===== config.mk =====
export PLATFORM = asap7
export DESIGN_NAME = lc3b_decode_stage
export DESIGN_NICKNAME = d
export VERILOG_FILES = /design/src/rtl/lc3b_decode_stage_pkg.sv /design/src/rtl/lc3b_decode_stage_decoder.sv /design/src/rtl/lc3b_decode_stage.sv
export SDC_FILE = /design/constraint.sdc
export NUM_CORES = 1
export LEC_CHECK = 0
export BUFFER_PORTS_ARGS = -buffer_cell BUFx4_ASAP7_75t_R
export CORE_ASPECT_RATIO = 1.4
export CORE_MARGIN = 1.2
export CORE_UTILIZATION = 57
export CORNER = BC
export CTS_CLUSTER_SIZE = 25
export DETAILED_ROUTE_END_ITERATION = 16
export PLACE_DENSITY_LB_ADDON = 0.05
export SLEW_MARGIN = 30
export SYNTH_ARGS = -nofsm -noshare
export SYNTH_HDL_FRONTEND = slang
export SYNTH_SLANG_ARGS = --single-unit

===== constraint.sdc =====
# times in ps, capacitances in fF
create_clock -name clk -period 549 [get_ports clk]
set_clock_uncertainty 5 [all_clocks]
set_input_delay 109.8 -clock clk [delete_from_list [all_inputs] [get_ports clk]]
set_output_delay 109.8 -clock clk [all_outputs]
set_load 2 [all_outputs]

===== src/rtl/lc3b_decode_stage_pkg.sv =====
`default_nettype none
// +----------------------------------------------------------------------------+
// | lc3b_decode_stage_pkg                                                      |
// | Shared LC-3b types: opcodes, ALU operations and the decoded control word.  |
// | Revision: 1.0                                                              |
// +----------------------------------------------------------------------------+
package lc3b_decode_stage_pkg;

  typedef enum logic [3:0] {
    op_br   = 4'b0000,
    op_add  = 4'b0001,
    op_ldb  = 4'b0010,
    op_stb  = 4'b0011,
    op_jsr  = 4'b0100,
    op_and  = 4'b0101,
    op_ldr  = 4'b0110,
    op_str  = 4'b0111,
    op_ops  = 4'b1000,
    op_not  = 4'b1001,
    op_ldi  = 4'b1010,
    op_sti  = 4'b1011,
    op_jmp  = 4'b1100,
    op_shf  = 4'b1101,
    op_lea  = 4'b1110,
    op_trap = 4'b1111
  } lc3b_opcode;

  typedef enum logic [3:0] {
    alu_add  = 4'd0,
    alu_and  = 4'd1,
    alu_not  = 4'd2,
    alu_pass = 4'd3,
    alu_sll  = 4'd4,
    alu_srl  = 4'd5,
    alu_sra  = 4'd6,
    alu_or   = 4'd7,
    alu_nor  = 4'd8,
    alu_xor  = 4'd9,
    alu_xnor = 4'd10,
    alu_sub  = 4'd11,
    alu_nand = 4'd12
  } lc3b_aluop;

  // regfilemux_sel: 0 alu, 1 memory word, 2 memory byte, 3 pc (link), 4 address
  typedef struct packed {
    lc3b_opcode opcode;
    lc3b_aluop  aluop;
    logic       load_regfile;
    logic       load_cc;
    logic       read_memory;
    logic       write_memory;
    logic       branch;
    logic       uses_sr1;
    logic       uses_sr2;
    logic       uses_dest;
    logic [1:0] memory_wmask;
    logic       sr2mux_sel;
    logic [2:0] regfilemux_sel;
    logic [3:0] imm4;
  } lc3b_control;

  localparam lc3b_control CTRL_NOP = '0;
  localparam logic [2:0]  LINK_REG = 3'd7;

  function automatic logic is_store(input lc3b_opcode op);
    return (op == op_str) || (op == op_stb) || (op == op_sti);
  endfunction

endpackage
`default_nettype wire


===== src/rtl/lc3b_decode_stage_decoder.sv =====
`default_nettype none
// +----------------------------------------------------------------------------+
// | lc3b_decoder                                                               |
// | Combinational LC-3b instruction decoder: control word and specifiers.      |
// | Revision: 1.0                                                              |
// +----------------------------------------------------------------------------+
module lc3b_decoder
  import lc3b_decode_stage_pkg::*;
(
  input  logic [15:0] ir,
  output lc3b_control ctrl,
  output logic [2:0]  sr1,
  output logic [2:0]  sr2,
  output logic [2:0]  dest
);

  lc3b_opcode w_op;

  assign w_op = lc3b_opcode'(ir[15:12]);
  assign sr1  = ir[8:6];
  assign sr2  = is_store(w_op) ? ir[11:9] : ir[2:0];
  assign dest = ((w_op == op_jsr) || (w_op == op_trap)) ? LINK_REG : ir[11:9];

  always_comb begin
    ctrl        = CTRL_NOP;
    ctrl.opcode = w_op;
    ctrl.aluop  = alu_add;
    case (w_op)
      op_add, op_and: begin
        {ctrl.load_regfile, ctrl.load_cc, ctrl.uses_dest, ctrl.uses_sr1} = 4'b1111;
        ctrl.uses_sr2   = ~ir[5];
        ctrl.sr2mux_sel = ir[5];
        ctrl.aluop      = (w_op == op_add) ? alu_add : alu_and;
      end
      op_not: begin
        {ctrl.load_regfile, ctrl.load_cc, ctrl.uses_dest, ctrl.uses_sr1} = 4'b1111;
        ctrl.aluop = alu_not;
      end
      op_ops: begin
        {ctrl.load_regfile, ctrl.load_cc, ctrl.uses_dest, ctrl.uses_sr1} = 4'b1111;
        ctrl.uses_sr2   = ~ir[5];
        ctrl.sr2mux_sel = ir[5];
        case (ir[2:0])
          3'b000:  ctrl.aluop = alu_or;
          3'b001:  ctrl.aluop = alu_nor;
          3'b010:  ctrl.aluop = alu_xor;
          3'b011:  ctrl.aluop = alu_xnor;
          3'b100:  ctrl.aluop = alu_sub;
          3'b101:  ctrl.aluop = alu_nand;
          // Reserved sub-ops must not disturb the register file.
          default: begin
            ctrl.aluop        = alu_pass;
            ctrl.load_regfile = 1'b0;
          end
        endcase
      end
      op_shf: begin
        {ctrl.load_regfile, ctrl.load_cc, ctrl.uses_dest, ctrl.uses_sr1} = 4'b1111;
        ctrl.imm4 = ir[3:0];
        case (ir[5:4])
          2'b01:   ctrl.aluop = alu_srl;
          2'b11:   ctrl.aluop = alu_sra;
          default: ctrl.aluop = alu_sll;
        endcase
      end
      op_ldr, op_ldi, op_ldb: begin
        {ctrl.load_regfile, ctrl.load_cc, ctrl.uses_dest, ctrl.uses_sr1} = 4'b1111;
        ctrl.read_memory    = 1'b1;
        ctrl.regfilemux_sel = (w_op == op_ldb) ? 3'd2 : 3'd1;
      end
      op_lea: begin
        {ctrl.load_regfile, ctrl.load_cc, ctrl.uses_dest} = 3'b111;
        ctrl.regfilemux_sel = 3'd4;
      end
      // STB byte lanes depend on the address LSB, which is only known in EX.
      op_str, op_sti, op_stb: begin
        {ctrl.write_memory, ctrl.uses_sr1, ctrl.uses_sr2} = 3'b111;
        ctrl.memory_wmask = (w_op == op_stb) ? 2'b00 : 2'b11;
      end
      op_br: ctrl.branch = 1'b1;
      op_jmp: begin
        ctrl.branch   = 1'b1;
        ctrl.uses_sr1 = 1'b1;
      end
      op_jsr: begin
        {ctrl.branch, ctrl.load_regfile, ctrl.uses_dest} = 3'b111;
        ctrl.uses_sr1       = ~ir[11];
        ctrl.regfilemux_sel = 3'd3;
      end
      op_trap: begin
        {ctrl.branch, ctrl.load_regfile, ctrl.uses_dest, ctrl.read_memory} = 4'b1111;
        ctrl.regfilemux_sel = 3'd3;
      end
      default: ctrl = CTRL_NOP;
    endcase
  end

endmodule
`default_nettype wire


===== src/rtl/lc3b_decode_stage.sv =====
`default_nettype none
// +----------------------------------------------------------------------------+
// | lc3b_decode_stage                                                          |
// | LC-3b ID stage: decode, ID/EX register, handshake and load-use bubble.     |
// | Optional LC3B_DECODE_PERF_EN adds saturating stall/flush counters.         |
// | Revision: 1.0                                                              |
// +----------------------------------------------------------------------------+
module lc3b_decode_stage
  import lc3b_decode_stage_pkg::*;
#(
  parameter logic [15:0] NOP_IR = 16'h0000
)
(
  input  logic        clk,
  input  logic        rst_n,
  input  logic        if_valid,
  input  logic [15:0] if_ir,
  input  logic [15:0] if_pc,
  output logic        if_ready,
  input  logic        flush,
  input  logic        ex_valid,
  input  logic        ex_ctrl_read_memory,
  input  logic [2:0]  ex_dest,
  input  logic        ex_uses_dest,
  input  logic        ex_ready,
  output logic        id_valid,
  output lc3b_control id_ctrl,
  output logic [15:0] id_ir,
  output logic [15:0] id_pc,
  output logic [2:0]  id_sr1,
  output logic [2:0]  id_sr2,
  output logic [2:0]  id_dest
`ifdef LC3B_DECODE_PERF_EN
  ,
  output logic [15:0] perf_stall_cnt,
  output logic [15:0] perf_flush_cnt
`endif
);

  lc3b_control w_dec_ctrl;
  logic [2:0]  w_dec_sr1;
  logic [2:0]  w_dec_sr2;
  logic [2:0]  w_dec_dest;
  logic        w_advance;
  logic        w_hazard;

  lc3b_decoder u_decoder (
    .ir   (if_ir),
    .ctrl (w_dec_ctrl),
    .sr1  (w_dec_sr1),
    .sr2  (w_dec_sr2),
    .dest (w_dec_dest)
  );

  assign w_advance = ~id_valid | ex_ready;
  assign w_hazard  = if_valid & ex_valid & ex_ctrl_read_memory & ex_uses_dest &
                     ((w_dec_ctrl.uses_sr1 & (w_dec_sr1 == ex_dest)) |
                      (w_dec_ctrl.uses_sr2 & (w_dec_sr2 == ex_dest)));
  assign if_ready  = w_advance & ~w_hazard & ~flush;

  // Every path that drops id_valid also zeroes the control word and IR.
  always_ff @(posedge clk or negedge rst_n) begin
    if (!rst_n) begin
      id_valid <= 1'b0;
      id_ctrl  <= CTRL_NOP;
      id_ir    <= NOP_IR;
      id_pc    <= 16'h0000;
      id_sr1   <= 3'd0;
      id_sr2   <= 3'd0;
      id_dest  <= 3'd0;
    end else if (flush || (w_advance && (w_hazard || !if_valid))) begin
      id_valid <= 1'b0;
      id_ctrl  <= CTRL_NOP;
      id_ir    <= NOP_IR;
    end else if (w_advance) begin
      id_valid <= 1'b1;
      id_ctrl  <= w_dec_ctrl;
      id_ir    <= if_ir;
      id_pc    <= if_pc;
      id_sr1   <= w_dec_sr1;
      id_sr2   <= w_dec_sr2;
      id_dest  <= w_dec_dest;
    end
  end

`ifdef LC3B_DECODE_PERF_EN
  always_ff @(posedge clk or negedge rst_n) begin
    if (!rst_n) begin
      perf_stall_cnt <= 16'h0000;
      perf_flush_cnt <= 16'h0000;
    end else begin
      if (w_advance && w_hazard && !flush && (perf_stall_cnt != 16'hFFFF))
        perf_stall_cnt <= perf_stall_cnt + 16'd1;
      if (flush && (perf_flush_cnt != 16'hFFFF))
        perf_flush_cnt <= perf_flush_cnt + 16'd1;
    end
  end
`endif

endmodule
`default_nettype wire


==> results.sh, run 1 <==
export IMPL_min_from="id_ctrl[7]"
export IMPL_worst_r2r_path_depth=3
export IMPL_crit_chain="BUFx4 > INVx1 > AND3x1 > AO221x1 > AO31x2 > NOR2x1 > BUFx4"
export IMPL_stdcell_area_sq_um=63.3
export IMPL_outcome="complete, no violations"
export IMPL_drv_cap=0
export IMPL_holdPathStages=2
export IMPL_tightest_slew_ps=157
export IMPL_netlist_area_sq_um=47.3
export IMPL_die_area_sq_um=133
export IMPL_postRouteAntennaNets=0
export IMPL_grt_use_total_pct=10.6
export IMPL_cts_setup_buffers=0
export IMPL_coreArea_sq_um=80.2
export IMPL_dieWidth_um=10.1
export IMPL_power_leakage_nw=31.6
export IMPL_area_growth_pct=33.8
export IMPL_maxSlewHeadroom_pct=51.0
export IMPL_worstHoldEndpoint="id_ctrl[7]"
export IMPL_cp_arrival_ps=318
export IMPL_htree_num_levels=3
export IMPL_drt_wl_total_mm=1.15
export IMPL_power_share_clock_pct=33.4
export IMPL_grt_max_degree=64
export IMPL_drtPass1Iterations=4
export IMPL_seq_power_share_pct=36.4
export IMPL_path_delay_family="compound AO/OA/AOI/OAI gates"
export IMPL_comb_power_share_pct=30.2
export IMPL_drv_slew=0
export IMPL_clk_latency_ps=46
export IMPL_internal_power_w=0.000280
export IMPL_slowest_delay_ps=47
export IMPL_routedWlPerCell_um=2.01
export IMPL_finalHoldViolCount=0
export IMPL_start_util_pct=59.0
export IMPL_cts_tree="built"
export IMPL_clock_sinks=63
export IMPL_syn_area_per_cell_sq_um=0.144
export IMPL_yosysSeqAreaShare_pct=50.5
export IMPL_rrSetupSlack_ps=262
export IMPL_hold_path_class="flip-flop to flip-flop"
export IMPL_worst_r2r_endpoint="id_ctrl[14]"
export IMPL_setup_viol=0
export IMPL_cp_data_required_time_ps=434
export IMPL_dp_final_hpwl_um=838
export IMPL_num_rows=39
export IMPL_clock_path_buffers=2
export IMPL_die_y_um=13.2
export IMPL_fin_crit_ps=433
export IMPL_yosysWarnings=1
export IMPL_drive_above_1_share_pct=37.8
export IMPL_cts_hold_buffers=0
export IMPL_fin_ws_ps=116
export IMPL_dpl_cell_area_sq_um=61.5
export IMPL_synth_seq_cells=63
export IMPL_cts_buffers=9
export IMPL_critPathLaunchType="primary input"
export IMPL_clk_pin_slew_ps=23
export IMPL_dpl_worst_slack_ps=122
export IMPL_synth_area_leaders="DFFASRHQNx1, AO32x1, INVx1"
export IMPL_crit_path_top_delay_cell="AO31x2"
export IMPL_nets=530
export IMPL_cpMostUsedCell="BUFx4"
export IMPL_grt_pass1_wl_mm=1.80
export IMPL_detail_route_vias_per_cell=6.78
export IMPL_grt_overflow=0
export IMPL_r2r_start="id_valid"
export IMPL_switching_power_w=0.000126
export IMPL_ys_types=30
export IMPL_port_buffers=111
export IMPL_power_density_nw_per_um2=6420
export IMPL_fin_cells=570
export IMPL_worstSetupEndpointType="primary output"
export IMPL_yosysTopAreaCellShare_pct=50.5
export IMPL_placed_cells=554
export IMPL_rsz0062_at_grt="no"
export IMPL_vdd_drop_max_uv=1920
export IMPL_grt_pass1_vias=3627
export IMPL_fmax_mhz=2310
export IMPL_antenna_cells=0
export IMPL_synth_top_cell_by_area="DFFASRHQNx1"
export IMPL_io_pins=112
export IMPL_drc=0
export IMPL_place_gp_congestion=0.542
export IMPL_tns_ps=0
export IMPL_drt_iter0_drc=88
export IMPL_hold_ws_ps=41.7
export IMPL_via_count=3865
export IMPL_cp_buffers_inverters=3
export IMPL_netlist_instances=329
export IMPL_cts_root_buf="BUFx2"
export IMPL_power_share_switching_pct=31.0
export IMPL_crit_type="primary input to primary output"
export IMPL_period_share_pct=78.9
export IMPL_critPathMaxFanout=28
export IMPL_cts_resized_gates=0
==> worst min-delay path, cell delays in order, from the launching register on <==
cell,delay (ps)
DFFASRHQNx1,40
INVx1,7
AO32x1,14
==> final cells by class <==
class | instances | area, sq um
flip-flops and latches | 63 | 23.9
clock inverters | 1 | 0.0729
repair buffers | 111 | 11.3
clock buffers | 15 | 1.72
multi-input cells | 165 | 18.0
fillers | 420 | 16.9
tie cells | 63 | 2.76
well taps | 78 | 2.27
inverters | 74 | 3.24
==> cells in the mapped netlist, drive strengths merged <==
master / number
INV: 74
DFFASRHQN: 63
AO32: 40
OA21: 30
BUF: 26
OR3: 23
AO21: 13
AND2: 9
XNOR2: 8
NOR2: 7
AND3: 6
NAND2: 6
OR2: 4
AND4: 3
AO221: 3
OR4: 3
AO31: 2
OA31: 2
OAI21: 2
AOI22: 1
NOR3: 1
OA211: 1
OA221: 1
TIEHI: 1
==> stage by stage <==
stage / power (W) / util (%)
global route: 0.000418 / 79.0
CTS: 0.000407 / 79.0
detailed placement: 0.000274 / 76.7
finish: 0.000406 / 79.0
floorplan: 0.000225 / -
global placement: 0.000273 / 76.7
==> cells by family after synthesis <==
family / share of synthesized area (%)
other cells: 0.0924
compound gates: 23.1
buf+inv: 11.3
xor+xnor: 2.71
simple gates: 12.3
flops: 50.5
==> sequential cells by signal, indices dropped and copies added (netlist names) <==
register  cells
id_valid      1
id_pc        16
id_ctrl      25
id_sr2        3
id_dest       3
id_sr1        3
id_ir        12
==> how the worst max path moves through the flow <==
| stage | startpoint | to | cells past startpoint |
|---|---|---|---|
| 2_1_floorplan | if_ir[0] | if_ready | 6 |
| 3_3_place_gp | if_ir[14] | if_ready | 7 |
| 3_5_place_dp | if_ir[14] | if_ready | 7 |
| 4_1_cts | if_ir[14] | if_ready | 7 |
| 5_1_grt | if_ir[14] | if_ready | 7 |
| 6_report | if_ir[14] | if_ready | 7 |
==> power by group through the flow <==
stage          Clock [W]  Sequential [W]  Combinational (W)
3_3_place_gp           0        0.000151           0.000121
5_1_grt         0.000142        0.000148           0.000128
4_1_cts         0.000136        0.000148           0.000123
3_5_place_dp           0        0.000152           0.000122
6_report        0.000136        0.000148           0.000123
2_1_floorplan          0        0.000151          0.0000734
==> layer usage <==
layer / GRT usage, % / vias to the layer above / wire [um]
M4: 3.80 / 78 / 118
M7: 0 / - / 0
M2: 20.1 / 2102 / 340
M5: 4.11 / 0 / 60
M3: 23.4 / 312 / 629
M1: - / 1373 / -
M6: 0 / 0 / 0
==> cell usage in the layout, fill, tap and decap left out, types with 2 or more instances in the layout <==
cell / count
AND4x1: 3
OR2x2: 4
DFFASRHQNx1: 63
TIEHIx1: 63
BUFx2: 10
AO32x1: 40
AND2x2: 7
BUFx12: 2
BUFx4: 111
NAND2x1: 5
AND3x1: 6
OAI21x1: 2
NOR2x1: 6
AO31x2: 2
OR4x1: 3
INVx1: 74
XNOR2x2: 8
OA21x2: 30
AND2x4: 2
OR3x1: 23
BUFx8: 3
AO21x1: 13
AO221x1: 3
OA31x2: 2
Note: power is estimated with default switching activity, not from simulation.
==> run 2, diff against run 1 <==
Settings changed: CORE_UTILIZATION 57 to 48.
Clock period 549 ps to 350 ps, I/O delays scaled along.
==> results.sh, run 2 (synthesis results as in run 1) <==
export IMPL_drv_cap=0
export IMPL_area_growth_pct=34.8
export IMPL_dpl_cell_area_sq_um=62.2
export IMPL_detail_route_vias_per_cell=6.46
export IMPL_layout_common_cells="BUFx4, INVx1, DFFASRHQNx1, TIEHIx1, AO32x1"
export IMPL_total_power_w=0.000625
export IMPL_slowest_delay_ps=32
export IMPL_io_pins=112
export IMPL_cp_data_required_time_ps=275
export IMPL_dp_final_hpwl_um=842
export IMPL_stdcell_area_sq_um=63.8
export IMPL_place_gp_congestion=0.532
export IMPL_grt_pass1_wl_mm=1.73
export IMPL_fin_cells=579
export IMPL_postRouteAntennaNets=0
export IMPL_cts_buffers=9
export IMPL_grt_use_total_pct=9.11
export IMPL_clk_latency_ps=45
export IMPL_drt_iter0_drc=60
export IMPL_reg_top3="id_ctrl: 25 flops, id_pc: 16 flops, id_ir: 12 flops"
export IMPL_regArea_sq_um=23.9
export IMPL_largest_register_ffs=25
export IMPL_via_count=3743
export IMPL_drtPass1Iterations=2
export IMPL_htree_num_levels=3
export IMPL_path_delay_family="buffers and inverters"
export IMPL_cpMostUsedCell="BUFx4"
export IMPL_fin_crit_ps=311
export IMPL_rsz0062_at_grt="no"
export IMPL_dieWidth_um=10.8
export IMPL_die_y_um=14.1
export IMPL_grt_pass1_vias=3473
export IMPL_maxSlewHeadroom_pct=63.2
export IMPL_drive_above_1_share_pct=38.2
export IMPL_vdd_drop_max_uv=3010
export IMPL_grt_max_degree=64
export IMPL_tightest_slew_ps=118
export IMPL_drt_wl_total_mm=1.13
export IMPL_cp_arrival_ps=236
export IMPL_grt_overflow=0
export IMPL_setup_viol=0
export IMPL_clock_path_buffers=2
export IMPL_regMostFlops="id_ctrl"
export IMPL_cts_setup_buffers=0
export IMPL_crit_type="primary input to primary output"
export IMPL_tns_ps=0
export IMPL_drv_slew=0
export IMPL_nets=535
export IMPL_coreArea_sq_um=94.3
export IMPL_placed_cells=565
export IMPL_use_m4_pct=3.31
export IMPL_grt_use_m3_pct=19.5
export IMPL_cts_root_buf="BUFx4"
export IMPL_routedWlPerCell_um=1.95
export IMPL_multi_input_area_sq_um=18.0
export IMPL_num_rows=42
export IMPL_drc=0
export IMPL_hold_path_class="primary input to flip-flop"
export IMPL_critPathLaunchType="primary input"
export IMPL_worstSetupEndpointType="primary output"
export IMPL_cts_tree="built"
export IMPL_power_density_nw_per_um2=9800
export IMPL_min_from="if_ir[4]"
export IMPL_power_leakage_nw=31.9
export IMPL_nFillCells=533
export IMPL_period_share_pct=89.0
export IMPL_critPathMaxFanout=11
export IMPL_die_area_sq_um=153
export IMPL_m2_usage_pct=17.9
export IMPL_clk_pin_slew_ps=14
export IMPL_outcome="complete, no violations"
export IMPL_grt_busiest_layer="M3"
export IMPL_clock_sinks=63
export IMPL_cp_buffers_inverters=3
export IMPL_crit_path_top_delay_cell="AND3x1"
export IMPL_cts_resized_gates=0
export IMPL_crit_chain="BUFx4 > INVx1 > AND3x1 > AO221x1 > AO31x2 > NOR2x1 > BUFx4"
export IMPL_antenna_cells=0
export IMPL_start_util_pct=50.2
export IMPL_finalHoldViolCount=0
export IMPL_port_buffers=111
export IMPL_r2r_start="id_valid"
export IMPL_fmax_mhz=3210
export IMPL_final_common_cell="BUFx4"
export IMPL_startpoint="if_ir[14]"
export IMPL_cts_hold_buffers=0
==> run 2: path summary, 6_finish.rpt <==
| kind | endpoint | depth (start not counted) | slack (ps) |
|---|---|---|---|
| worst max-delay path | if_ready | 7 | 39 |
| worst min-delay path | id_ir[4] | 2 | 38 |
| worst max register to register | id_ctrl[4] | 4 | 178 |
| worst min register to register | id_ctrl[0] | 2 | 41 |
| max in group asynchronous | id_ctrl[8] | 1 | 272 |
| min in group asynchronous | id_pc[1] | 1 | 38 |
==> run 2: through the flow <==
stage | util, % | hold slack (ps) | setup slack [ps]
2_1_floorplan | - | 46.6 | 81.6
3_3_place_gp | 65.9 | 41.1 | 43.9
3_5_place_dp | 65.9 | 41.3 | 40.6
4_1_cts | 67.6 | 36.8 | 40.4
5_1_grt | 67.6 | 35.7 | 33.0
6_report | 67.6 | 38.1 | 38.6
==> run 2: worst reg2reg max path: cells and delay by family, from the launching register on <==
family	cells	stage delay, ps
simple gates	1	25
buf+inv	1	31
flops	1	51
compound gates	2	55
==> run 2: power by group <==
group	leakage (nW)	internal, W	total [W]	switching, W
logic	23.6	0.000101	0.000193	0.0000919
registers	6.96	0.000226	0.000233	0.00000719
clock network	1.27	0.000110	0.000199	0.0000889
==> run 2: layer usage <==
| metal | vias up | wire length (um) |
|---|---|---|
| M4 | 72 | 106 |
| M3 | 242 | 591 |
| M1 | 1381 | - |
| M5 | 0 | 62 |
| M7 | - | 0 |
| M6 | 0 | 0 |
| M2 | 2048 | 369 |
==> run 2: final cells by class <==
cell class,instances,area share [%]
tie cells,63,4.32
flip-flops and latches,63,37.4
clock buffers,14,2.51
repair buffers,116,18.5
well taps,84,3.84
inverters,74,5.07
multi-input cells,165,28.3
==> run 3, diff against run 2 <==
Settings changed: ABC_AREA set to 1, CORE_UTILIZATION 48 to 49.
==> results.sh, run 3 <==
export IMPL_cp_data_required_time_ps=275
export IMPL_clk_pin_slew_ps=16
export IMPL_synth_top_cell_by_area="DFFASRHQNx1"
export IMPL_critPathLaunchType="primary input"
export IMPL_clk_latency_ps=46
export IMPL_fin_cells=650
export IMPL_grt_pass1_wl_mm=1.86
export IMPL_maxSlewHeadroom_pct=60.4
export IMPL_cts_buffers=9
export IMPL_cts_tree="built"
export IMPL_via_count=3768
export IMPL_dpl_cell_area_sq_um=70.8
export IMPL_drive_above_1_share_pct=31.4
export IMPL_grt_use_total_pct=8.56
export IMPL_synth_area_leaders="DFFASRHQNx1, NAND3x1, NAND2x1"
export IMPL_m4_wirelength_um=99
export IMPL_cts_setup_buffers=0
export IMPL_placed_cells=635
export IMPL_reg_top3="id_ctrl: 25 flops, id_pc: 16 flops, id_ir: 12 flops"
export IMPL_drt_iter0_drc=90
export IMPL_r2r_start="id_valid"
export IMPL_wl_m3_um=609
export IMPL_clock_path_buffers=2
export IMPL_tightest_slew_ps=127
export IMPL_dieWidth_um=11.4
export IMPL_vdd_drop_max_uv=2540
export IMPL_yosysWarnings=1
export IMPL_rrSetupSlack_ps=107
export IMPL_worst_r2r_endpoint="id_pc[9]"
export IMPL_clock_sinks=63
export IMPL_routedWlPerCell_um=1.76
export IMPL_drt_m2_wl_um=373
export IMPL_setup_viol=0
export IMPL_period_share_pct=88.7
export IMPL_multi_input_area_sq_um=25.3
export IMPL_grt_overflow=0
export IMPL_yosysTopAreaCellShare_pct=43.0
export IMPL_largest_register_ffs=25
export IMPL_hold_ws_ps=31.5
export IMPL_drtPass1Iterations=4
export IMPL_fmax_mhz=3220
export IMPL_die_y_um=15.0
export IMPL_detail_route_vias_per_cell=5.80
export IMPL_cts_root_buf="BUFx4"
export IMPL_die_area_sq_um=171
export IMPL_fin_crit_ps=310
export IMPL_setup_worst_path_end="if_ready"
export IMPL_final_common_cell="BUFx4"
export IMPL_grt_pass1_vias=3812
export IMPL_critPathMaxFanout=11
export IMPL_startpoint="if_ir[14]"
export IMPL_ys_types=31
export IMPL_cts_resized_gates=0
export IMPL_yosysSeqAreaShare_pct=43.0
export IMPL_area_growth_pct=31.2
export IMPL_nFillCells=623
export IMPL_drv_slew=0
export IMPL_netlist_instances=386
export IMPL_place_gp_congestion=0.549
export IMPL_rsz0062_at_grt="no"
export IMPL_drv_cap=0
export IMPL_synth_seq_cells=63
export IMPL_power_leakage_nw=37.0
export IMPL_yosys_top_cells_count="INVx1, DFFASRHQNx1, NAND2x1"
export IMPL_postRouteAntennaNets=0
export IMPL_io_pins=112
export IMPL_dp_final_hpwl_um=911
export IMPL_crit_type="primary input to primary output"
export IMPL_cts_hold_buffers=0
export IMPL_worstSetupEndpointType="primary output"
export IMPL_antenna_cells=0
export IMPL_start_util_pct=50.1
export IMPL_port_buffers=111
export IMPL_synth_most_common_cell="INVx1"
export IMPL_netlist_area_sq_um=55.5
export IMPL_num_rows=46
export IMPL_cp_arrival_ps=235
export IMPL_syn_area_per_cell_sq_um=0.144
export IMPL_grt_max_degree=64
export IMPL_tns_ps=0
export IMPL_drt_wl_total_mm=1.15
export IMPL_power_density_nw_per_um2=9190
export IMPL_coreArea_sq_um=111
export IMPL_drc=0
export IMPL_htree_num_levels=3
export IMPL_hold_path_class="primary input to asynchronous set/reset pin"
export IMPL_regMostFlops="id_ctrl"
export IMPL_async_flop_share_pct=100
export IMPL_synth_main_ff_cell="DFFASRHQNx1"
export IMPL_outcome="complete, no violations"
export IMPL_stdcell_area_sq_um=72.8
export IMPL_regArea_sq_um=23.9
export IMPL_nets=597
export IMPL_finalHoldViolCount=0
export IMPL_layout_common_cells="BUFx4, INVx1, DFFASRHQNx1, TIEHIx1, NAND2x1"
export IMPL_worst_r2r_path_depth=7
[run 3: changes by cell type in the layout (fill, tap and decap cells not counted), sizes merged, moves of 11 or more]
cell,before,now
OR3,23,0
AOI21,0,11
NAND3,0,31
AO32,40,0
OA21,30,3
NAND2,6,77
OAI21,2,22
OAI22,0,22
INV,74,89
[run 3: how the worst min path moves through the flow]
| stage | start | end | slack [ps] | cells past startpoint |
|---|---|---|---|---|
| after detailed placement | id_ir[5] | id_ir[5] | 34 | 1 |
| after floorplan | id_ir[8] | id_ir[8] | 32 | 1 |
| after CTS | id_ir[3] | id_ir[3] | 34 | 1 |
| after global placement | id_ir[2] | id_ir[2] | 33 | 1 |
| final | rst_n | id_pc[13] | 32 | 1 |
| after global routing | rst_n | id_pc[13] | 34 | 1 |
[run 3: logic make-up after synthesis]
kind of cell           count (synthesis)  synth area share [%]
AO/OA/AOI/OAI                         67                  15.1
XOR/XNOR                               3                 0.867
flip-flops                            63                  43.0
AND/OR/NAND/NOR                      140                  29.6
other                                  1                0.0788
buffers and inverters                112                  11.3
[run 3: layer usage]
layer  vias up  GRT usage (%)  part of all wire [%]
M1        1463              -                     -
M2        2035           17.0                    33
M3         199           18.0                    53
M4          67           2.95                   8.6
M5           2           3.62                   5.5
M6           2              0                     0
M7           -              0                     0
[run 3: report_power, final]
part / internal [W] / switching (W)
logic: 0.0000905 / 0.000118
registers: 0.000215 / 0.00000965
clock network: 0.000137 / 0.0000988
total: 0.000442 / 0.000227
[run 3: through the flow]
stage | total power, W | setup WS (ps) | util, %
6_report | 0.000668 | 39.5 | 65.8
3_3_place_gp | 0.000438 | 36.0 | 64.0
3_5_place_dp | 0.000439 | 27.5 | 64.0
4_1_cts | 0.000672 | 41.2 | 65.8
2_1_floorplan | 0.000362 | 68.3 | -
5_1_grt | 0.000690 | 33.6 | 65.8
[run 3: final cells by class]
type	count	area share [%]
Clock buffer	14	2.56
Clock inverter	1	0.120
Inverter	88	5.43
Multi-Input combinational cell	210	34.7
Sequential cell	63	32.8
Tap cell	92	3.69
Tie cell	63	3.79
Timing Repair Buffer	119	16.9
[run 3: worst max-delay path, cell delays in order]
cell and delay (ps):
BUFx4 21, NAND2x1 40, AOI21x1 22, OAI21x1 15, NAND2x1 9, NAND2x1 11
OAI21x1 11, AOI211x1 12, BUFx4 21
